## src/rtl/keypad_scanner.sv

```systemverilog
`timescale 1ns/1ps
// 4x4 keypad front end: one-hot column scan, synchronized rows, press/release
// debounce, and a single encoded key event per physical press.
module keypad_scanner #(
   parameter int unsigned SCAN_DIV = 4,
   parameter int unsigned DEBOUNCE = 3
) (
   input  logic       clk,
   input  logic       rst,
   input  logic [3:0] row,
   output logic [3:0] col,
   output logic [3:0] key_code,
   output logic       key_valid,
   output logic       key_held
);

   localparam int unsigned DIV_W = (SCAN_DIV > 1) ? $clog2(SCAN_DIV) : 1;
   localparam int unsigned CNT_W = $clog2(DEBOUNCE + 1);
   localparam logic [DIV_W-1:0] DIV_LAST = DIV_W'(SCAN_DIV - 1);
   localparam logic [CNT_W-1:0] CNT_LAST = CNT_W'(DEBOUNCE - 1);

   typedef enum logic [1:0] {
      ST_SCAN,
      ST_DEBOUNCE,
      ST_HELD,
      ST_RELEASE
   } state_t;

   state_t             r_state;
   logic [3:0]         r_sync1;
   logic [3:0]         r_row_s;
   logic [DIV_W-1:0]   r_div;
   logic [CNT_W-1:0]   r_cnt;
   logic [3:0]         r_cap_row;

   logic               w_row_onehot;
   logic [3:0]         w_col_next;
   logic [3:0]         w_code;

   // Column index 0 is the left column, row index 0 the top row.
   function automatic logic [3:0] encode_key(input logic [3:0] c, input logic [3:0] r);
      logic [1:0] ci;
      logic [1:0] ri;
      logic [3:0] code;
      ci   = 2'd0;
      ri   = 2'd0;
      code = 4'h0;
      case (c)
         4'b1000: ci = 2'd0;
         4'b0100: ci = 2'd1;
         4'b0010: ci = 2'd2;
         default: ci = 2'd3;
      endcase
      case (r)
         4'b1000: ri = 2'd0;
         4'b0100: ri = 2'd1;
         4'b0010: ri = 2'd2;
         default: ri = 2'd3;
      endcase
      if (ci == 2'd3) begin
         code = 4'hA + 4'(ri);
      end else if (ri == 2'd3) begin
         case (ci)
            2'd0:    code = 4'hE;
            2'd1:    code = 4'h0;
            default: code = 4'hF;
         endcase
      end else begin
         code = 4'(ri) * 4'd3 + 4'(ci) + 4'd1;
      end
      return code;
   endfunction

   assign w_row_onehot = (r_row_s != 4'b0000) && ((r_row_s & (r_row_s - 4'd1)) == 4'b0000);
   assign w_col_next   = {col[0], col[3:1]};
   assign w_code       = encode_key(col, r_cap_row);

   always_ff @(posedge clk or negedge rst) begin
      if (!rst) begin
         r_state   <= ST_SCAN;
         r_sync1   <= 4'b0000;
         r_row_s   <= 4'b0000;
         r_div     <= '0;
         r_cnt     <= '0;
         r_cap_row <= 4'b0000;
         col       <= 4'b1000;
         key_code  <= 4'h0;
         key_valid <= 1'b0;
         key_held  <= 1'b0;
      end else begin
         r_sync1   <= row;
         r_row_s   <= r_sync1;
         key_valid <= 1'b0;
         case (r_state)
            ST_SCAN: begin
               if (r_div == DIV_LAST) begin
                  if (w_row_onehot) begin
                     r_cap_row <= r_row_s;
                     r_cnt     <= CNT_W'(1);
                     r_state   <= ST_DEBOUNCE;
                  end else begin
                     r_div <= '0;
                     col   <= w_col_next;
                  end
               end else begin
                  r_div <= r_div + DIV_W'(1);
               end
            end
            ST_DEBOUNCE: begin
               if (r_row_s == r_cap_row) begin
                  if (r_cnt == CNT_LAST) begin
                     r_state   <= ST_HELD;
                     r_cnt     <= '0;
                     key_code  <= w_code;
                     key_valid <= 1'b1;
                     key_held  <= 1'b1;
                  end else begin
                     r_cnt <= r_cnt + CNT_W'(1);
                  end
               end else begin
                  // Bounce during acceptance: abandon and move on to the next column.
                  r_state <= ST_SCAN;
                  r_cnt   <= '0;
                  r_div   <= '0;
                  col     <= w_col_next;
               end
            end
            ST_HELD: begin
               if (r_row_s == 4'b0000) begin
                  r_state <= ST_RELEASE;
                  r_cnt   <= CNT_W'(1);
               end
            end
            ST_RELEASE: begin
               if (r_row_s != 4'b0000) begin
                  r_state <= ST_HELD;
                  r_cnt   <= '0;
               end else if (r_cnt == CNT_LAST) begin
                  r_state  <= ST_SCAN;
                  r_cnt    <= '0;
                  r_div    <= '0;
                  col      <= w_col_next;
                  key_held <= 1'b0;
               end else begin
                  r_cnt <= r_cnt + CNT_W'(1);
               end
            end
            default: r_state <= ST_SCAN;
         endcase
      end
   end

endmodule

```

## config.mk

```make
export PLATFORM = ihp-sg13g2
export DESIGN_NAME = keypad_scanner
export DESIGN_NICKNAME = d
export VERILOG_FILES = /design/src/rtl/keypad_scanner.sv
export SDC_FILE = /design/constraint.sdc
export NUM_CORES = 1
export LEC_CHECK = 0
export ABC_AREA = 1
export BUFFER_PORTS_ARGS = -buffer_cell sg13g2_buf_2
export CAP_MARGIN = 10
export CORE_MARGIN = 17
export CORE_UTILIZATION = 35
export CTS_CLUSTER_DIAMETER = 50
export DETAILED_ROUTE_END_ITERATION = 10
export GPL_TIMING_DRIVEN = 0
export SYNTH_ARGS = -nofsm -noshare
export SYNTH_HDL_FRONTEND = slang
export SYNTH_SLANG_ARGS = --single-unit
```

## constraint.sdc

```tcl
create_clock -name clk -period 1 [get_ports clk]
set_input_delay 0 -clock clk [delete_from_list [all_inputs] [get_ports clk]]
set_output_delay 0 -clock clk [all_outputs]
set_load 0.05 [all_outputs]
```

==> results of run 1 <==
==> cells in the final DEF (no fill, tap or decap), types with 5 or more instances in the layout <==
master	netlist	layout
sg13g2_nor2_1	19	14
sg13g2_nand3_1	11	11
sg13g2_dfrbpq_2	0	9
sg13g2_inv_1	23	21
sg13g2_a21oi_1	10	7
sg13g2_dfrbpq_1	28	19
sg13g2_buf_1	0	22
sg13g2_nand2_2	8	16
sg13g2_nand2_1	51	43
sg13g2_o21ai_1	8	8
sg13g2_buf_4	0	5
sg13g2_nor2_2	5	10
sg13g2_buf_2	0	17
==> per-stage QoR <==
step | hold WS, ps | utilization [%]
5_1_grt | 203.2 | 45.80
4_1_cts | 186.7 | 44.16
3_5_place_dp | 90.91 | 39.64
3_3_place_gp | 90.82 | 39.14
6_report | 197.7 | 45.80
2_1_floorplan | 32.23 | -
==> worst max path at each step <==
| stage | end | depth (start not counted) | from |
|---|---|---|---|
| floorplan | key_code[2] | 9 | col[2] |
| global placement | key_code[1] | 9 | r_row_s[1] |
| CTS | key_code[3] | 9 | r_cap_row[0] |
| global route | r_cap_row[3] | 9 | r_row_s[0] |
| finish | r_cap_row[3] | 10 | r_row_s[0] |
| detailed placement | r_div[0] | 10 | r_row_s[0] |
==> cell type report <==
cell class	instances	area (um^2)	area share [%]
Sequential cell	28	1388	41.71
Multi-Input combinational cell	134	1270	38.17
Inverter	24	147.0	4.417
Clock buffer	8	94.35	2.835
Timing Repair Buffer	43	428.2	12.87
==> layer usage <==
metal | up-vias | global-route usage, % | routed length (um)
Metal2 | 508 | 10.39 | 2593
Metal1 | 704 | - | -
Metal3 | 4 | 6.346 | 1752
Metal5 | - | 0 | 0
Metal4 | 0 | 0 | 36
==> logic make-up (layout without fill, tap and decap cells) <==
family | count (synthesis) | count (layout) | synth area share, %
AND/OR/NAND/NOR | 106 | 106 | 32.66
flip-flops | 28 | 28 | 50.81
buffers and inverters | 24 | 75 | 5.040
AO/OA/AOI/OAI | 20 | 20 | 7.056
XOR/XNOR | 7 | 7 | 3.763
multiplexers | 1 | 1 | 0.6720
==> cell usage after synthesis, types with 2 or more instances <==
| cell type | number |
|---|---|
| sg13g2_xnor2_1 | 4 |
| sg13g2_dfrbpq_1 | 28 |
| sg13g2_nor3_1 | 2 |
| sg13g2_nor2_1 | 19 |
| sg13g2_nor2_2 | 5 |
| sg13g2_o21ai_1 | 8 |
| sg13g2_nor2b_1 | 4 |
| sg13g2_inv_1 | 23 |
| sg13g2_xor2_1 | 3 |
| sg13g2_nand2_2 | 8 |
| sg13g2_nand3_1 | 11 |
| sg13g2_a21oi_1 | 10 |
| sg13g2_nand2_1 | 51 |
| sg13g2_nor2b_2 | 2 |
==> repair_timing <==
| item | in CTS | in global routing |
|---|---|---|
| setup buffers | 12 | 9 |
| hold buffers | 4 | 0 |
| gates resized for setup | 16 | 18 |
| endpoints found under the setup margin | 18 | 19 |
| hold endpoints to repair | 4 | 0 |
| pin swaps | 11 | 13 |
| cloned | 0 | 0 |
==> report_power, final <==
part / internal (uW) / switching [uW] / total, uW
combinational: 634 / 1010 / 1650
clock: 219 / 230 / 449
sequential: 1930 / 188 / 2120
total: 2790 / 1430 / 4220
==> state kept, by name, summed over array words and instances (netlist names) <==
name / count
col: 4
key_code: 4
key_held: 1
key_valid: 1
r_cap_row: 4
r_cnt: 2
r_div: 2
r_row_s: 4
r_state: 2
r_sync1: 4
==> worst reg2reg max path, delay by kind of cell (launching register included) <==
family,cells,stage delay (ps)
AND/OR/NAND/NOR,6,460
flip-flops,1,200
buffers and inverters,2,180
XOR/XNOR,1,100
AO/OA/AOI/OAI,1,60
==> run summary, run 1 <==
SYNTHESIS
--------------------------------------------------------------------------------
Synthesized area                                                    0.002700 mm^2
Flip-flop and latch count after synthesis                                     28
Synthesized instance count                                                   186
Dominant cells by area after synthesis                              sg13g2_dfrbpq_1 (51%), sg13g2_nand2_1 (14%), sg13g2_nor2_1 (5.1%)
Most area-hungry cell type in the Yosys netlist                     sg13g2_dfrbpq_1
Leading register cell type out of synthesis                         sg13g2_dfrbpq_1
Count of warnings emitted by yosys                                             1
Nets in the synthesized netlist                                              192
Sequential area share after synthesis                                     50.81%
Unique masters post-synth                                                     22
Mean area per synthesized cell                                        14.52 um^2
Yosys top cell area share                                                 50.81%

PWR
--------------------------------------------------------------------------------
Peak ir drop on the vdd network                                         11620 uV
Power density over the cells                                        1267 mW/mm^2
Total power consumption of the routed design                             4216 uW
Leak Pwr                                                               0.2638 uW

CLOCK NETWORK
--------------------------------------------------------------------------------
CTS sink cnt                                                                  28
Root cell of the clock tree                                         sg13g2_buf_4
Insertion delay to the later sink of the worst-skew pair                  200 ps
CTS H-Tree Depth                                                               2
Clock transition at the registers of the reported paths                    50 ps
Cts bufs inserted                                                              5
Clock tree from TritonCTS                                                   done
Deepest clock path buffer count                                                2

STA
--------------------------------------------------------------------------------
Number of pins exceeding their max-slew limit in the final report              0
Achievable frequency                                                   902.6 MHz
Post-Route Skew                                                         2.462 ps
Unrepaired setup endpoints after global routing                              yes
Headroom to the max-slew limit                                            90.26%
Final Hold Vio Count                                                           0
Setup TNS Final                                                        -583.0 ps
Min Clock Period, post-route                                             1108 ps
Pins over their fanout limit                                                   0
Transition time at the pin with the least slew margin                   244.3 ps
Final cycle utilization of the critical path                              110.8%
Final setup slack of the worst path                                    -107.9 ps
Final number of setup-violating endpoints                                     17

GLOBAL ROUTING
--------------------------------------------------------------------------------
Global router's overall resource usage                                    4.066%
GRT Residual Overflow                                                          0
Maximum number of pins on one net before global-route repair                   9
Via count of the first global-routing pass                                  1214
First-pass GRT wire length                                               6732 um
Antenna violations before repair                                               0

FLOORPLAN
--------------------------------------------------------------------------------
Die boundary height                                                     121.8 um
Standard-cell rows                                                            22
Floorplan core area                                                 0.007265 mm^2
Chip Width                                                              121.8 um
Initial core utilization                                                  37.16%
Tap cells                                                                      0
Floorplan die area                                                  0.01484 mm^2
Number of top-level pins                                                      16

ROUTE
--------------------------------------------------------------------------------
Number of nets still failing antenna checks after routing                      0
Final wirelength                                                         4382 um
# DRC                                                                          0
Via Count                                                                   1216
First-iteration detailed-routing DRC count                                    84
Wirelength per Cell                                                     18.49 um
Average via count per standard cell                                        5.131
First-pass detailed-route iteration total                                      4

RUN STATUS
--------------------------------------------------------------------------------
Violated checks                                                     negative setup slack
Outcome                                                             finished, violations left

WORST SETUP PATH
--------------------------------------------------------------------------------
R2R cell count                                                                10
Cell type of the slowest stage on the worst timing path             sg13g2_dfrbpq_2
Largest delay share family, worst path                              simple AND/OR/NAND/NOR gates
Worst setup slack for register-to-register paths                         -110 ps
Worst r2r src                                                         r_row_s[0]
Maximum net fanout on the critical path                                        7
End of the worst register-to-register path                          r_cap_row[3]
Critical Setup Path Class                                             reg -> reg
Critical path endpoint category                                             flop
Arrival time of data at the critical path endpoint                       1190 ps
Data required time at the worst endpoint                                 1080 ps
CP cell instances                                                   nor2_2 -> nand2_2 -> xnor2_1 -> nand2b_2 -> nor2b_2 -> nand2_2 -> buf_8 -> buf_1 -> nand2_1 -> o21ai_1
Crit path top cell by count                                         sg13g2_nand2_2
Worst path bufs/invs                                                           2
Launching element type of the critical path                                 flop
Delay of the slowest cell on the worst path                               200 ps

CELLS AND AREA
--------------------------------------------------------------------------------
Filler Cell Count                                                            439
Share of cells above drive strength 1                                     31.22%
Non-filler instance count after layout                                       237
Final std cell area, no fill                                        0.003328 mm^2
Antenna diode count                                                            0
Number of nets in the final layout                                           242
Synthesis-to-layout area growth                                           23.25%

PLACED DESIGN
--------------------------------------------------------------------------------
Minimum setup slack after placement                                    -128.5 ps
Placed Instance Area                                                0.002879 mm^2
RD Place Congestion                                                       0.4580
Total placed cells including tap cells                                       206
PortBufs                                                                      15
Post-detail-place hpwl                                                   2933 um

JOB
--------------------------------------------------------------------------------
Number of max-capacitance violations reported                                  0

WORST HOLD PATH
--------------------------------------------------------------------------------
Min-delay worst type                                                 in -> async

Note: power is estimated with default switching activity, not from simulation.
==> run 2: changes to the inputs <==
- ABC_AREA: 1 -> not set
==> run 2 against run 1 <==
Against the previous run: the run still ends with negative setup slack unresolved; worst setup slack worse by 44 ps; first-iteration DRC count decreased by 31%; sequential power decreased by 2%; die area up 2.5%; sequential share of layout area is 1.7 points lower; fmax decreased by 3.8%; routed wire length up 7.0%; critical path type unchanged; cell area rose by 4.5%; clock power fell by 3%; flip-flop and latch count stayed put.
==> run summary, run 2 <==
CLOCK NETWORK
-------------------------------------------------------------------------------------
Root cell of the clock tree                                              sg13g2_buf_4   unchanged
Deepest clock path buffer count                                                     2   unchanged
Insertion delay to the later sink of the worst-skew pair                       190 ps   was 200 ps
CTS H-Tree Depth                                                                    2   unchanged
Cts bufs inserted                                                                   5   unchanged
Clock transition at the registers of the reported paths                         50 ps   about the same
CTS sink cnt                                                                       28   unchanged
Clock tree from TritonCTS                                                        done   unchanged

WORST SETUP PATH
-------------------------------------------------------------------------------------
Start point of the critical path                                         r_cap_row[1]   was r_row_s[0]
Worst r2r src                                                            r_cap_row[1]   was r_row_s[0]
Worst setup slack for register-to-register paths                              -150 ps   was -110 ps
Maximum net fanout on the critical path                                             6   was 7
Cell type of the slowest stage on the worst timing path                  sg13g2_dfrbpq_2   unchanged
CP cell instances                                                        buf_8 -> xnor2_1 -> nor2b_2 -> nand4_1 -> buf_4 -> inv_8 -> mux2_1 -> o21ai_1   was nor2_2 -> nand2_2 -> xnor2_1 -> nand2b_2 -> nor2b_2 -> nand2_2 -> buf_8 -> buf_1 -> nand2_1 -> o21ai_1
Data required time at the worst endpoint                                      1070 ps   was 1080 ps
Delay of the slowest cell on the worst path                                    200 ps   about the same
Critical Setup Path Class                                                  reg -> reg   unchanged
R2R cell count                                                                      8   was 10
End of the worst register-to-register path                                key_code[0]   was r_cap_row[3]
Launching element type of the critical path                                      flop   unchanged
Critical path endpoint category                                                  flop   unchanged
Destination of the critical timing path                                   key_code[0]   was r_cap_row[3]
Arrival time of data at the critical path endpoint                            1220 ps   was 1190 ps

ROUTE
-------------------------------------------------------------------------------------
Average via count per standard cell                                             5.652   was 5.131
Number of nets still failing antenna checks after routing                           0   unchanged
First-iteration detailed-routing DRC count                                         58   was 84
Routed length on Metal3                                                       1812 um   was 1752 um
Wirelength per Cell                                                          20.93 um   was 18.49 um
# DRC                                                                               0   unchanged
Routed length on Metal2                                                       2774 um   was 2593 um
Via Count                                                                        1266   was 1216
First-pass detailed-route iteration total                                           4   unchanged
Final wirelength                                                              4689 um   was 4382 um
WL Metal4                                                                      102 um   was 36 um
Uppermost signal routing layer after detailed routing                          Metal4   unchanged

CELLS AND AREA
-------------------------------------------------------------------------------------
Non-filler instance count after layout                                            224   was 237
Utilization after layout                                                       45.03%   was 45.80%
Share of cells above drive strength 1                                          23.21%   was 31.22%
Most frequent cells in the layout                                        sg13g2_buf_1 (43), sg13g2_dfrbpq_1 (18), sg13g2_buf_2 (17)   was sg13g2_nand2_1 (43), sg13g2_buf_1 (22), sg13g2_inv_1 (21)
Seq. cell area                                                           0.001390 mm^2   was 0.001388 mm^2
Filler Cell Count                                                                 457   was 439
Antenna diode count                                                                 0   unchanged
Number of nets in the final layout                                                230   was 242
Most frequent standard cell in the layout excluding fill and tap cells   sg13g2_buf_1   was sg13g2_nand2_1
Synthesis-to-layout area growth                                                24.42%   was 23.25%
Area of the multi-input gates                                            0.001257 mm^2   was 0.001270 mm^2
Final std cell area, no fill                                             0.003476 mm^2   was 0.003328 mm^2

PLACED DESIGN
-------------------------------------------------------------------------------------
Placed Instance Area                                                     0.003008 mm^2   was 0.002879 mm^2
Total placed cells including tap cells                                            176   was 206
Post-detail-place hpwl                                                        3045 um   was 2933 um
PortBufs                                                                           15   unchanged
RD Place Congestion                                                            0.4720   was 0.4580

STA
-------------------------------------------------------------------------------------
Hold Slack                                                                   187.0 ps   was 197.7 ps
Final Hold Vio Count                                                                0   unchanged
Final number of setup-violating endpoints                                          19   was 17
Unrepaired setup endpoints after global routing                                   yes   unchanged
Transition time at the pin with the least slew margin                        245.2 ps   was 244.3 ps
Number of pins exceeding their max-slew limit in the final report                   0   unchanged
Min Clock Period, post-route                                                  1152 ps   was 1108 ps
Pins over their fanout limit                                                        0   unchanged
Final setup slack of the worst path                                         -152.1 ps   was -107.9 ps
Headroom to the max-slew limit                                                 90.22%   was 90.26%
Final cycle utilization of the critical path                                   115.2%   was 110.8%
Achievable frequency                                                        868.0 MHz   was 902.6 MHz
Post-Route Skew                                                              2.155 ps   was 2.462 ps

PWR
-------------------------------------------------------------------------------------
Power density over the cells                                             1231 mW/mm^2   was 1267 mW/mm^2
Part of the power in the clock network                                          10.2%   was 10.6%
Leak Pwr                                                                    0.2866 uW   was 0.2638 uW
Reported net switching power                                                  1254 uW   was 1429 uW
Peak ir drop on the vdd network                                               8290 uV   was 11620 uV
Gate power share                                                                41.2%   was 39.0%
Sw Ratio                                                                       29.31%   was 33.90%
Fraction of power consumed by sequential logic                                  48.6%   was 50.3%
Pint                                                                          3024 uW   was 2786 uW

SYNTHESIS
-------------------------------------------------------------------------------------
Sequential area share after synthesis                                          49.09%   was 50.81%
Nets in the synthesized netlist                                                   159   was 192
Flip-flop and latch count after synthesis                                          28   unchanged
Most area-hungry cell type in the Yosys netlist                          sg13g2_dfrbpq_1   unchanged
Most frequent cell after synthesis                                       sg13g2_dfrbpq_1   was sg13g2_nand2_1
Count of warnings emitted by yosys                                                  1   unchanged
Synthesized area                                                         0.002794 mm^2   was 0.002700 mm^2
Yosys top cell area share                                                      49.09%   was 50.81%
Leading register cell type out of synthesis                              sg13g2_dfrbpq_1   unchanged
Synthesized instance count                                                        153   was 186
Mean area per synthesized cell                                             18.26 um^2   was 14.52 um^2
Dominant cells by area after synthesis                                   sg13g2_dfrbpq_1 (49%), sg13g2_mux2_1 (6.5%), sg13g2_xnor2_1 (3.6%)   was sg13g2_dfrbpq_1 (51%), sg13g2_nand2_1 (14%), sg13g2_nor2_1 (5.1%)
Cell types with the highest counts after synthesis                       sg13g2_dfrbpq_1 (28), sg13g2_o21ai_1 (11), sg13g2_inv_1 (10), sg13g2_mux2_1 (10), sg13g2_nand2_1 (10)   was sg13g2_nand2_1 (51), sg13g2_dfrbpq_1 (28), sg13g2_inv_1 (23)
Unique masters post-synth                                                          34   was 22

FLOORPLAN
-------------------------------------------------------------------------------------
Number of top-level pins                                                           16   unchanged
Tap cells                                                                           0   unchanged
Chip Width                                                                   123.4 um   was 121.8 um
Floorplan die area                                                       0.01522 mm^2   was 0.01484 mm^2
Die boundary height                                                          123.4 um   was 121.8 um
Initial core utilization                                                       36.19%   was 37.16%
Standard-cell rows                                                                 23   was 22
Floorplan core area                                                      0.007720 mm^2   was 0.007265 mm^2

RUN STATUS
-------------------------------------------------------------------------------------
Violated checks                                                          negative setup slack   unchanged
Outcome                                                                  finished, violations left   unchanged

GLOBAL ROUTING
-------------------------------------------------------------------------------------
Global router's overall resource usage                                         4.166%   was 4.066%
Antenna violations before repair                                                    0   unchanged
Via count of the first global-routing pass                                       1165   was 1214
GRT Residual Overflow                                                               0   unchanged
Maximum number of pins on one net before global-route repair                        9   unchanged
First-pass GRT wire length                                                    7192 um   was 6732 um

JOB
-------------------------------------------------------------------------------------
Number of max-capacitance violations reported                                       0   unchanged

WORST HOLD PATH
-------------------------------------------------------------------------------------
Min-delay worst type                                                      in -> async   unchanged

run 2: changes by cell type after synthesis, sizes merged, moves of 4 or more:
cell   delta
a21oi     -4
and3      +4
buf       +6
inv      -13
mux2     +10
nand2    -49
nand3     -6
nor2     -15
or3       +4
run 2: kinds of logic after synthesis:
kind of cell	synth area share (%)
buffers and inverters	7.468
muxes	7.208
xor gates and xnor gates	4.676
and+or+nand+nor	21.43
AOI/OAI and AO/OA	10.13
DFF	49.09
run 2: worst max-delay path, delay by kind of cell (launching register included):
family / cells / cell delay [ps]
DFF: 1 / 200
muxes: 1 / 150
AOI/OAI and AO/OA: 1 / 40
xor gates and xnor gates: 1 / 100
and+or+nand+nor: 2 / 300
buffers and inverters: 3 / 240
run 2: metrics by stage:
step	total power, uW	worst slack (ps)	TNS [ps]
after floorplan	3341	-51.94	-313.4
after global placement	3619	-156.1	-1441
after detailed placement	3661	-318.4	-3830
after CTS	4272	-134.2	-1289
after global routing	4533	-243.1	-3361
final	4278	-152.1	-1567
run 2: layout make-up:
type                    count  area share (%)
clock buffers               7           2.505
flip-flops and latches     28           39.98
repair buffers             66           17.07
inverters                  11           2.088
multi-input cells         108           36.17
plain buffers               4           2.192
run 2: what timing repair did:
action / CTS / global route
endpoints found under the hold margin: 4 / 0
pin swaps: 18 / 13
resized for setup: 16 / 4
setup buffers: 31 / 15
endpoints found under the setup margin: 20 / 20
hold buffers: 4 / 0
run 2: power by group through the flow:
stage	Combinational (uW)	Clock (uW)	Sequential (uW)
after detailed placement	1580	0	2080
final	1760	436	2080
after floorplan	1200	0	2140
after CTS	1740	458	2080
after global routing	1930	491	2110
after global placement	1540	0	2080
run 2: how the worst min path moves through the flow:
stage | to | slack, ps | from | cells after the start
after floorplan | r_sync1[0] | 30 | row[0] | 0
after global placement | r_sync1[1] | 90 | row[1] | 1
after detailed placement | r_sync1[2] | 90 | row[2] | 1
after CTS | r_state[0] | 200 | rst | 2
after global routing | r_row_s[2] | 200 | r_sync1[2] | 0
final | r_state[0] | 190 | rst | 2
run 2: routing by layer:
layer   up-vias  GRT usage (%)
Metal1      699              -
Metal2      543          11.43
Metal3       24          5.969
Metal4        0              0
Metal5        -              0
